### config.mk
export PLATFORM = ihp-sg13g2
export DESIGN_NAME = mem_arbiter
export DESIGN_NICKNAME = d
export VERILOG_FILES = /design/src/rtl/mem_arbiter.sv
export SDC_FILE = /design/constraint.sdc
export NUM_CORES = 1
export LEC_CHECK = 0
export BUFFER_PORTS_ARGS = -buffer_cell sg13g2_buf_2
export CAP_MARGIN = 20
export CORE_ASPECT_RATIO = 0.75
export CORE_MARGIN = 30
export CORE_UTILIZATION = 49
export CTS_CLUSTER_SIZE = 6
export DETAILED_ROUTE_END_ITERATION = 8
export PLACE_DENSITY = 0.79
export SYNTH_ARGS = -nofsm -noshare
export SYNTH_HDL_FRONTEND = slang
export SYNTH_SLANG_ARGS = --single-unit
### constraint.sdc
create_clock -name CLK -period 1.05 [get_ports CLK]
set_input_delay 0.21 -clock CLK [delete_from_list [all_inputs] [get_ports CLK]]
set_output_delay 0.21 -clock CLK [all_outputs]
set_load 0.1 [all_outputs]
### src/rtl/mem_arbiter.sv
// -----------------------------------------------------------------------------
// mem_arbiter
//
// Two-requester round-robin arbiter in front of a single-port word memory.
// Runs one transaction at a time as IDLE -> ACCESS -> RESP, so a new access
// can start at most once every three cycles.
//
//   IDLE   : a valid requester is granted through a combinational ready. The
//            request fields and the owner ID are latched on the handshake edge.
//   ACCESS : registered mem_cs/mem_we/address/wdata drive the memory. The
//            memory updates mem_rdata on the falling edge. That value is
//            captured into rsp_rdata at the end of the cycle (reads only).
//   RESP   : the owner gets a one-cycle rsp_valid pulse. There is no
//            back-pressure.
//
// Optional feature (macro MEM_ARB_ADDR_CHECK_EN):
//   A request is flagged bad when addr[1:0] != 0 or addr > 2^ADDR_W-4. A bad
//   request is still accepted but never touches the memory. Its response
//   returns rsp_err=1 and rsp_rdata=0. With the macro undefined, every
//   request reaches memory and rsp_err is tied to 0.
//
// Parameters
//   ADDR_W  byte-address width (default 7)
//   DATA_W  memory word width  (default 32)
//
// Ports
//   CLK, RST                   clock; synchronous active-high reset
//   m0_req_valid/m1_req_valid  requester has a pending access
//   m0_req_ready/m1_req_ready  arbiter accepts that requester this cycle
//   m0_req_we/m1_req_we        1 = write, 0 = read
//   m0_req_addr/m1_req_addr    byte address, forwarded unmodified
//   m0_req_wdata/m1_req_wdata  write data
//   m0_rsp_valid/m1_rsp_valid  one-cycle completion pulse
//   rsp_rdata                  read data, valid with an rsp_valid for a read
//   rsp_err                    error flag, qualified by rsp_valid
//   mem_cs, mem_we             memory chip select / write enable
//   mem_waddr, mem_raddr       memory write / read address
//   mem_wdata                  memory write data
//   mem_rdata                  memory read data (updated on falling CLK)
// -----------------------------------------------------------------------------
module mem_arbiter #(
  parameter int ADDR_W = 7,
  parameter int DATA_W = 32
) (
  input  logic              CLK,
  input  logic              RST,
  // requester 0
  input  logic              m0_req_valid,
  output logic              m0_req_ready,
  input  logic              m0_req_we,
  input  logic [ADDR_W-1:0] m0_req_addr,
  input  logic [DATA_W-1:0] m0_req_wdata,
  output logic              m0_rsp_valid,
  // requester 1
  input  logic              m1_req_valid,
  output logic              m1_req_ready,
  input  logic              m1_req_we,
  input  logic [ADDR_W-1:0] m1_req_addr,
  input  logic [DATA_W-1:0] m1_req_wdata,
  output logic              m1_rsp_valid,
  // shared response
  output logic [DATA_W-1:0] rsp_rdata,
  output logic              rsp_err,
  // memory side
  output logic              mem_cs,
  output logic              mem_we,
  output logic [ADDR_W-1:0] mem_waddr,
  output logic [ADDR_W-1:0] mem_raddr,
  output logic [DATA_W-1:0] mem_wdata,
  input  logic [DATA_W-1:0] mem_rdata
);

  typedef enum logic [1:0] {
    IDLE   = 2'd0,
    ACCESS = 2'd1,
    RESP   = 2'd2
  } state_t;

  state_t state, state_nxt;

  // last_served: 0 = m0 was granted last, 1 = m1 was granted last.
  // Resetting it to 1 makes m0 win the first tie.
  logic last_served;
  logic owner;          // requester of the transaction in flight
  logic lat_we;         // latched request direction (independent of addr check)
  logic req_bad;        // latched address-check result
  logic addr_bad;       // address-check result for the request being granted

  logic              grant_m1;
  logic              handshake;
  logic              sel_we;
  logic [ADDR_W-1:0] sel_addr;
  logic [DATA_W-1:0] sel_wdata;

  // ---------------------------------------------------------------------------
  // Grant selection and request mux
  // ---------------------------------------------------------------------------
  // NOTE: every signal written in always_comb gets a default first, so no
  // path leaves it unassigned and no latch is inferred.
  always_comb begin
    grant_m1  = 1'b0;
    sel_we    = m0_req_we;
    sel_addr  = m0_req_addr;
    sel_wdata = m0_req_wdata;

    if (m0_req_valid && m1_req_valid) begin
      grant_m1 = ~last_served;          // the one not served last wins a tie
    end else begin
      grant_m1 = m1_req_valid;
    end

    if (grant_m1) begin
      sel_we    = m1_req_we;
      sel_addr  = m1_req_addr;
      sel_wdata = m1_req_wdata;
    end
  end

  // Ready only in IDLE and never while RST is high, so reset wins over a
  // simultaneous handshake. grant_m1 makes the two readies mutually exclusive.
  assign m0_req_ready = (state == IDLE) && !RST && m0_req_valid && !grant_m1;
  assign m1_req_ready = (state == IDLE) && !RST && m1_req_valid &&  grant_m1;
  assign handshake    = m0_req_ready || m1_req_ready;

  // Response pulse comes from the state. Gating with RST keeps an abort
  // during RESP from producing a completion.
  assign m0_rsp_valid = (state == RESP) && !RST && (owner == 1'b0);
  assign m1_rsp_valid = (state == RESP) && !RST && (owner == 1'b1);

  // ---------------------------------------------------------------------------
  // Optional address check
  // ---------------------------------------------------------------------------
`ifdef MEM_ARB_ADDR_CHECK_EN
  localparam int unsigned ADDR_MAX = (2 ** ADDR_W) - 4;

  assign addr_bad = (sel_addr[1:0] != 2'b00) || (32'(sel_addr) > ADDR_MAX);

  always_ff @(posedge CLK) begin
    if (RST) begin
      req_bad <= 1'b0;
      rsp_err <= 1'b0;
    end else begin
      if (handshake) begin
        req_bad <= addr_bad;
      end
      if (state == ACCESS) begin
        rsp_err <= req_bad;
      end
    end
  end
`else
  assign addr_bad = 1'b0;
  assign req_bad  = 1'b0;
  assign rsp_err  = 1'b0;
`endif

  // ---------------------------------------------------------------------------
  // FSM
  // ---------------------------------------------------------------------------
  // NOTE: sequential state uses non-blocking assignments only. Every register
  // then updates from pre-edge values, whatever the order of the blocks.
  always_ff @(posedge CLK) begin
    if (RST) begin
      state <= IDLE;
    end else begin
      state <= state_nxt;
    end
  end

  always_comb begin
    state_nxt = state;
    unique case (state)
      IDLE:    if (handshake) state_nxt = ACCESS;
      ACCESS:  state_nxt = RESP;
      RESP:    state_nxt = IDLE;
      default: state_nxt = IDLE;
    endcase
  end

  // ---------------------------------------------------------------------------
  // Datapath: request latch, memory drive, read capture
  // ---------------------------------------------------------------------------
  // mem_cs/mem_we are set on the handshake edge, so they are high exactly
  // during ACCESS. Addresses and wdata keep their last values afterwards.
  always_ff @(posedge CLK) begin
    if (RST) begin
      last_served <= 1'b1;
      owner       <= 1'b0;
      lat_we      <= 1'b0;
      mem_cs      <= 1'b0;
      mem_we      <= 1'b0;
      mem_waddr   <= '0;
      mem_raddr   <= '0;
      mem_wdata   <= '0;
      rsp_rdata   <= '0;
    end else begin
      if (handshake) begin
        owner       <= grant_m1;
        last_served <= grant_m1;
        lat_we      <= sel_we;
        mem_cs      <= !addr_bad;
        mem_we      <= sel_we && !addr_bad;
        mem_waddr   <= sel_addr;
        mem_raddr   <= sel_addr;
        mem_wdata   <= sel_wdata;
      end else if (state == ACCESS) begin
        mem_cs <= 1'b0;
        mem_we <= 1'b0;
        if (req_bad) begin
          rsp_rdata <= '0;
        end else if (!lat_we) begin
          rsp_rdata <= mem_rdata;
        end
      end
    end
  end

endmodule

# After elaboration in Yosys (flattened, before gate mapping)
# Index checks and enable logic that the tools add are counted.
[totals] register_bits=78 elab_cells=40 out_inout_bits=85 inputBits=116
[classes] n_mux=9 n_reduce_logical=15 bitwise_logic=4 n_eq_ne=3
[ops] op="two-way mux 32 bit" count=1
[ops] op="logical AND 1 bit" count=9
[ops] op="two-way mux 7 bit" count=1
[ops] op="two-way mux 1 bit" count=5
[ops] op="NOT 1 bit" count=4
[ops] op="one-hot mux 2 bit (2 select lines)" count=1
[ops] op="AND reduction 3 bit" count=1
[ops] op="== test 2 x 1 -> 1 bit, second input constant" count=1
[ops] op="== test 2 bit, second input constant" count=1
[ops] op="zero test 1 bit" count=2
[ops] op="zero test 2 bit" count=1
[ops] op="two-way mux 2 bit" count=1
[ops] op="inequality test 2 bit, second input constant" count=1
[ops] op="nonzero test 2 bit" count=1
[ops] op="logical OR 1 bit" count=1

# Depth between registers and ports, before layout
# Gate-level depths: netlist (run 1).
[depth] ltp_word=7 depth_mapped=7

# Worst setup path after synthesis (run 1)
# Ideal clock, no wire load.
[synth_path] path_kind="flip-flop to output port" startpoint="register state[1]" endpoint="output m0_rsp_valid" path_slack_ps=-225 n_path_buf=0 arrival_time_ps=1065 path_stages_with_launch=4 path_cell_list="dfrbpq_1 inv_1 nor3_1 nor2b_1"
[synth_via] elab_chain_len=3
[synth_rtl] item="start, declared" line="79" source="state_t state, state_nxt;"
[synth_rtl] item="start signal, assigned" line="166" source="state <= state_nxt;"
[synth_rtl] item="== test 2 bit" line="127" source="assign m0_rsp_valid = (state == RESP) && !RST && (owner == 1'b0);"
[synth_rtl] item="logical AND 1 bit (2 in series)" line="127"
[synth_rtl] item="end, declared" line="53" source="output logic m0_rsp_valid,"
# Every way passes these cells.

# Worst setup path in the final report (run 1)
[layout_path] startpoint="register state[1]" endpoint="output m1_req_ready"
[layout_via] elab_chain_len=4
[layout_rtl] item="zero test 2 bit" line="122" source="assign m1_req_ready = (state == IDLE) && !RST && m1_req_valid && grant_m1;"
[layout_rtl] item="logical AND 1 bit (3 in series)" line="122"
[layout_rtl] item="end, declared" line="56" source="output logic m1_req_ready,"
# Every way passes these cells.

==> metrics, run 1 <==
status complete, but fails checks; failing checks fanout limit, setup timing; GR peak layer Metal2; synth unique cells 23; Remaining DRCs 0; ANT nets after route 0; Setup Viol. Count Final 24; Mapped Cells 410; initial antenna violation count 0; CP top delay family simple AND/OR/NAND/NOR gates; Worst EP arrival approximately 1.0 ns; max-fanout violation count 1; min-delay src mem_rdata[25]; hold_buf cts 0; FF+latch count, synth just under 80; Final min period 1.25 ns; Post-DP HPWL 17.8 mm; slowest stage cell, crit path dfrbpq_2; Pre-Repair DR Iteration Count 7; Max FO, Critical Path 4; pre-CTS WS -0.0253 ns; largest net degree at the start of global routing 17; Worst Setup End Kind output port; sequential cell area fraction in the yosys report 51.6%; Critical Path RT between 0.8 and 0.9 ns; Placed Area approximately 0.0099 sq mm; sum of routed wire segments on Metal2 11.2 mm; Root Driver buf_8; worst reg2reg path startpoint state[1]; fmax approximately 0.80 GHz; Ports 201; YS warnings 1; mux cell area share after synthesis 0%; worst path bufs/invs 3; Leak Pwr 0.340 uW; H-tree Lvls 4; top_reg_cell synth dfrbpq_1; share of cells above drive strength 1 49.4%; die span in y 166 um; largest family of logic cells by synthesized area simple AND/OR/NAND/NOR gates; Filler cells 670; RSZ-0062 raised after global routing true; DR iter-0 viols 204; GR Util Metal2 20.3%; tapcell count 0; Max clock buf depth 2; final setup margin -0.202 ns; actual slew at the worst max-slew pin 0.277 ns; worst skew pair latency around 0.29 ns; Final Hold Viols 0; Syn-to-layout area delta 49.2%; Slew HR ~90%; final setup TNS -1.95 ns; Simple-Gate Fraction of Synth Area 35.3%; first-pass GRT wire length just over 30 mm; Site Rows 28; Metal3 WL post-DR 9.81 mm; vias in the first global route 4098; final core occ 73.7%; full die area approximately 0.034 sq mm; critical path launch point type flop; Core Area 0.0150 sq mm; Die W 202 um; gpl congestion 0.624; Initial Util 49.4%; hold crit path type in2reg; xor/xnor share of the synthesized area 0%; post-synthesis compound-gate area fraction 4.39%; PortBufs 199; TritonCTS Buffers 17; GR Util Metal4 0.103%; global route overflow 0; vias per cell 5.07; crit-path cells nor3_2, nand3_1, buf_8, inv_8, buf_16; final slew viol count 0; Worst Skew roughly 0.0030 ns; PwrDens 891 mW/mm^2; Sinks on Clock Net between 70 and 80; Max Cap Viol 0; crit-path max cell delay 0.20 ns; Antenna Diode Count 0; per-cell routed wire length 29.3 um; GRT Total Usage 8.34%; Post-Syn Area per Cell 18.1 sq um; start-to-end type of the worst setup path reg2out; CTS tree built; Final nets 853; design area 0.0110 sq mm; detailed-route via count 3734; Metal4 WL between 500 and 600 um; Critical path origin state[1]; Metal3 Use GR 13.7%; Worst Hold Margin 0.0896 ns; final wirelength 21.6 mm; Post-Syn Area roughly 0.0074 sq mm; final worst path period share 119%; Worst VDD drop 10.8 mV; Clk pin slew, worst setup/hold paths 0.03 ns
==> worst min-delay path: stages <==
cell	delay [ns]
buf_2	0.06
nand2_1	0.03
a21oi_1	0.05
==> layout make-up <==
cell class	count	area [sq um]	share of cell area [%]
clock inverter	2	10.9	0.0986
tie	79	573	5.19
clock buffer	17	749	6.78
sequential	78	3820	34.6
inverter	5	47.2	0.427
multi-input combinational	286	3000	27.1
timing repair buffer	270	2840	25.7
==> where the power goes <==
part	switching, uW	internal, uW	total, uW
clock network	980	2280	3260
logic	1530	613	2140
registers	96.9	4340	4440
total	2600	7240	9840
==> layer usage <==
layer,up-vias,share of wire [%]
Metal4,0,2.5
Metal1,1975,-
Metal2,1685,52
Metal3,74,45
Metal5,-,0
==> what timing repair did <==
| item | CTS | global route |
|---|---|---|
| pin swaps | 6 | 4 |
| gates resized for setup | 24 | 27 |
| gates cloned | 0 | 0 |
| setup buffers | 26 | 4 |
| endpoints found under the hold margin | 0 | 0 |
| setup endpoints to repair | 9 | 50 |
==> through the flow <==
step,instances,total power (uW)
final,737,9840
after global routing,737,10100
after CTS,737,9840
after detailed placement,706,6520
after global placement,706,6480
after floorplan,487,5990
==> registers in the layout, summed over array words and instances, names as in the netlist <==
register / flops
mem_cs: 1
state: 2
mem_raddr: 7
mem_wdata: 32
lat_we: 1
owner: 1
mem_we: 1
last_served: 1
rsp_rdata: 32
==> layout by cell type (no fill, tap or decap), types with 3 or more instances in the layout <==
cell and n:
a21oi_1 33, buf_1 33, buf_16 21, buf_2 209
buf_4 7, buf_8 17, dfrbpq_1 76, inv_1 4
nand2_1 66, nand3_1 3, nor2_1 69, nor2_2 57
nor2b_1 4, nor2b_2 3, nor4_2 39, tiehi 78
==> path summary, 6_finish.rpt <==
kind,slack [ns],end,depth (start not counted)
min,0.09,rsp_rdata[25],3
min reg2reg,0.30,rsp_rdata[17],2
max reg2reg,-0.10,mem_wdata[19],8
max,-0.20,m1_req_ready,5
==> cells in the mapped netlist, types with 2 or more instances <==
cell type | count | area (sq um)
nand3_1 | 3 | 27.2
nor2b_1 | 6 | 54.4
nand2_1 | 67 | 486
dfrbpq_1 | 78 | 3820
nand2b_1 | 3 | 27.2
nor2_2 | 50 | 544
nor4_2 | 39 | 849
buf_1 | 15 | 109
inv_1 | 5 | 27.2
buf_2 | 2 | 18.1
nor3_1 | 3 | 27.2
a21oi_1 | 33 | 299
buf_8 | 17 | 401
nor2_1 | 76 | 552
buf_4 | 5 | 72.6
==> kinds of logic (layout without fill, tap and decap cells) <==
family	Yosys count	after routing
compound gates	35	35
buf+inv	44	294
flops	78	78
other cells	2	79
simple gates	251	251
Power figures use the tool's default switching activity.
==> inputs of run 2 (changes only) <==
- CAP_MARGIN: 20 -> default
- GPL_TIMING_DRIVEN: default -> 0
- SLEW_MARGIN: default -> 40
==> metrics, run 2 (synthesis gave the netlist of run 1 again) <==
status complete, but fails checks (unchanged); failing checks fanout limit, setup timing (unchanged); Critical Path End m0_req_ready (was m1_req_ready); Worst R2R Path Depth 8 (unchanged); CTS tree built (unchanged); Slew HR 88.8% (was 88.9%); Clk network pwr share 32.9% (was 33.1%); Setup Viol. Count Final 68 (was 24); initial antenna violation count 0 (unchanged); design area 0.0113 sq mm (was 0.0110 sq mm); Largest regs mem_wdata x32, rsp_rdata x32, mem_raddr x7 (unchanged); worst reg2reg path startpoint state[0] (was state[1]); Worst Skew 0.00404 ns (was 0.00304 ns); vias in the first global route 4218 (was 4098); full die area 0.0336 sq mm (unchanged); gpl congestion 0.618 (was 0.624); most frequent cells in the layout buf_2 (215), tiehi (78), nor2_1 (76), dfrbpq_1 (75), nand2_1 (62) (was buf_2 (209), tiehi (78), dfrbpq_1 (76), nor2_1 (69), nand2_1 (66)); Ports 201 (unchanged); final worst path period share 119% (about the same); Pre-Repair DR Iteration Count 4 (was 7); per-cell routed wire length 29.5 um (was 29.3 um); reg2reg end mem_wdata[11] (was mem_wdata[19]); Post-DP HPWL 17.7 mm (was 17.8 mm); actual slew at the worst max-slew pin 0.280 ns (was 0.277 ns); P_int 7310 uW (was 7240 uW); Leak Pwr 0.330 uW (was 0.340 uW); Site Rows 28 (unchanged); global route overflow 0 (unchanged); Sinks on Clock Net 78 (unchanged); hold crit path type in2reg (unchanged); Final min period 1.25 ns (about the same); Remaining DRCs 0 (unchanged); start-to-end type of the worst setup path reg2out (unchanged); final setup margin -0.201 ns (was -0.202 ns); Initial Util 49.4% (unchanged); GRT Total Usage 8.69% (was 8.34%); hold depth 3 (unchanged); detailed-route via count 3798 (was 3734); tapcell count 0 (unchanged); die span in y 166 um (unchanged); RSZ-0062 raised after global routing true (unchanged); TritonCTS Buffers 17 (unchanged); Critical Path RT 0.84 ns (about the same); first-pass GRT wire length 32.2 mm (was 31.0 mm); switch share 26.5% (about the same); fmax 0.799 GHz (about the same); worst skew pair latency 0.29 ns (about the same); final slew viol count 0 (unchanged); Clk pin slew, worst setup/hold paths 0.03 ns (about the same); Metal4 WL 460 um (was 538 um); Worst VDD drop 24.8 mV (was 10.8 mV); share of cells above drive strength 1 50.4% (was 49.4%); max-fanout violation count 1 (unchanged); Metal3 WL post-DR 10.2 mm (was 9.81 mm); largest net degree at the start of global routing 17 (unchanged); H-tree Lvls 4 (unchanged); Max Cap Viol 0 (unchanged); Worst Setup End Kind output port (unchanged); Worst EP arrival 1.04 ns (about the same); DR iter-0 viols 164 (was 204); Antenna Diode Count 0 (unchanged); min-delay src mem_rdata[15] (was mem_rdata[25]); Placed Area 0.00997 sq mm (was 0.00995 sq mm); part of the power in registers 44.7% (was 45.1%); final wirelength 22.2 mm (was 21.6 mm); Final Hold Viols 0 (unchanged); Final nets 866 (was 853); critical path launch point type flop (unchanged); combinational power share 22.5% (was 21.7%); vias per cell 5.06 (was 5.07); Syn-to-layout area delta 52.5% (was 49.2%); Root Driver buf_8 (unchanged); PwrDens 880 mW/mm^2 (was 891 mW/mm^2); most common cell after layout, fill and taps aside buf_2 (unchanged); Critical path origin state[0] (was state[1]); Worst Hold Margin 0.0890 ns (was 0.0896 ns); Core Area 0.0150 sq mm (unchanged); Max FO, Critical Path 3 (was 4); ANT nets after route 0 (unchanged); Die W 202 um (unchanged); flop2flop setup slack -0.18 ns (was -0.10 ns); PortBufs 198 (was 199); Max clock buf depth 2 (unchanged); sum of routed wire segments on Metal2 11.5 mm (was 11.2 mm); reported net switching power 2630 uW (was 2600 uW)
-- run 2: final cells by class --
cell class	instances	area (sq um)
plain buffers	39	666
tie cells	79	573
clock inverters	2	10.9
flip-flops and latches	78	3830
multi-input cells	286	3000
fillers	651	3700
repair buffers	244	2410
inverters	5	52.6
clock buffers	17	749
-- run 2: worst min path at each step --
stage,slack [ns],endpoint
final,0.09,rsp_rdata[15]
after global routing,0.07,rsp_rdata[15]
after CTS,0.07,rsp_rdata[15]
after detailed placement,0.29,rsp_rdata[29]
after global placement,0.29,rsp_rdata[0]
after floorplan,0.30,owner
-- run 2: metal layers --
metal	share of wire [%]	track usage, %
Metal2	52	20.8
Metal3	46	14.6
Metal4	2.1	0.0258
Metal5	0.11	0
-- run 2: through the flow --
step           TNS [ns]  total power, uW  instances  setup WS [ns]  util [%]
2_1_floorplan         0             5990        487         0.0261         -
3_3_place_gp     -0.202             6480        685         -0.102      65.3
3_5_place_dp      -8.38             6550        711         -0.309      66.5
4_1_cts           -4.64             9960        750         -0.248      75.0
5_1_grt          -10.20            10200        750         -0.247      75.3
6_report          -6.25             9940        750         -0.201      75.3
-- run 2: repair_timing --
item,4_1_cts,5_1_grt
pin swaps,7,6
endpoints found under the setup margin,62,77
setup buffers,20,3
hold buffers,0,0
gates resized for setup,59,16
-- run 2: power groups by stage --
stage / Combinational (uW) / Clock (uW) / Sequential [uW]
3_5_place_dp: 2080 / 0 / 4470
4_1_cts: 2210 / 3310 / 4440
2_1_floorplan: 701 / 0 / 5290
5_1_grt: 2340 / 3410 / 4460
6_report: 2230 / 3270 / 4440
3_3_place_gp: 2030 / 0 / 4460
-- run 2: worst max-delay path, cell delays in order (launching register included) --
cell and delay, ns:
dfrbpq_2 0.19, nor3_2 0.12, nand3_1 0.15, buf_8 0.12, buf_16 0.07, inv_8 0.03
buf_16 0.08
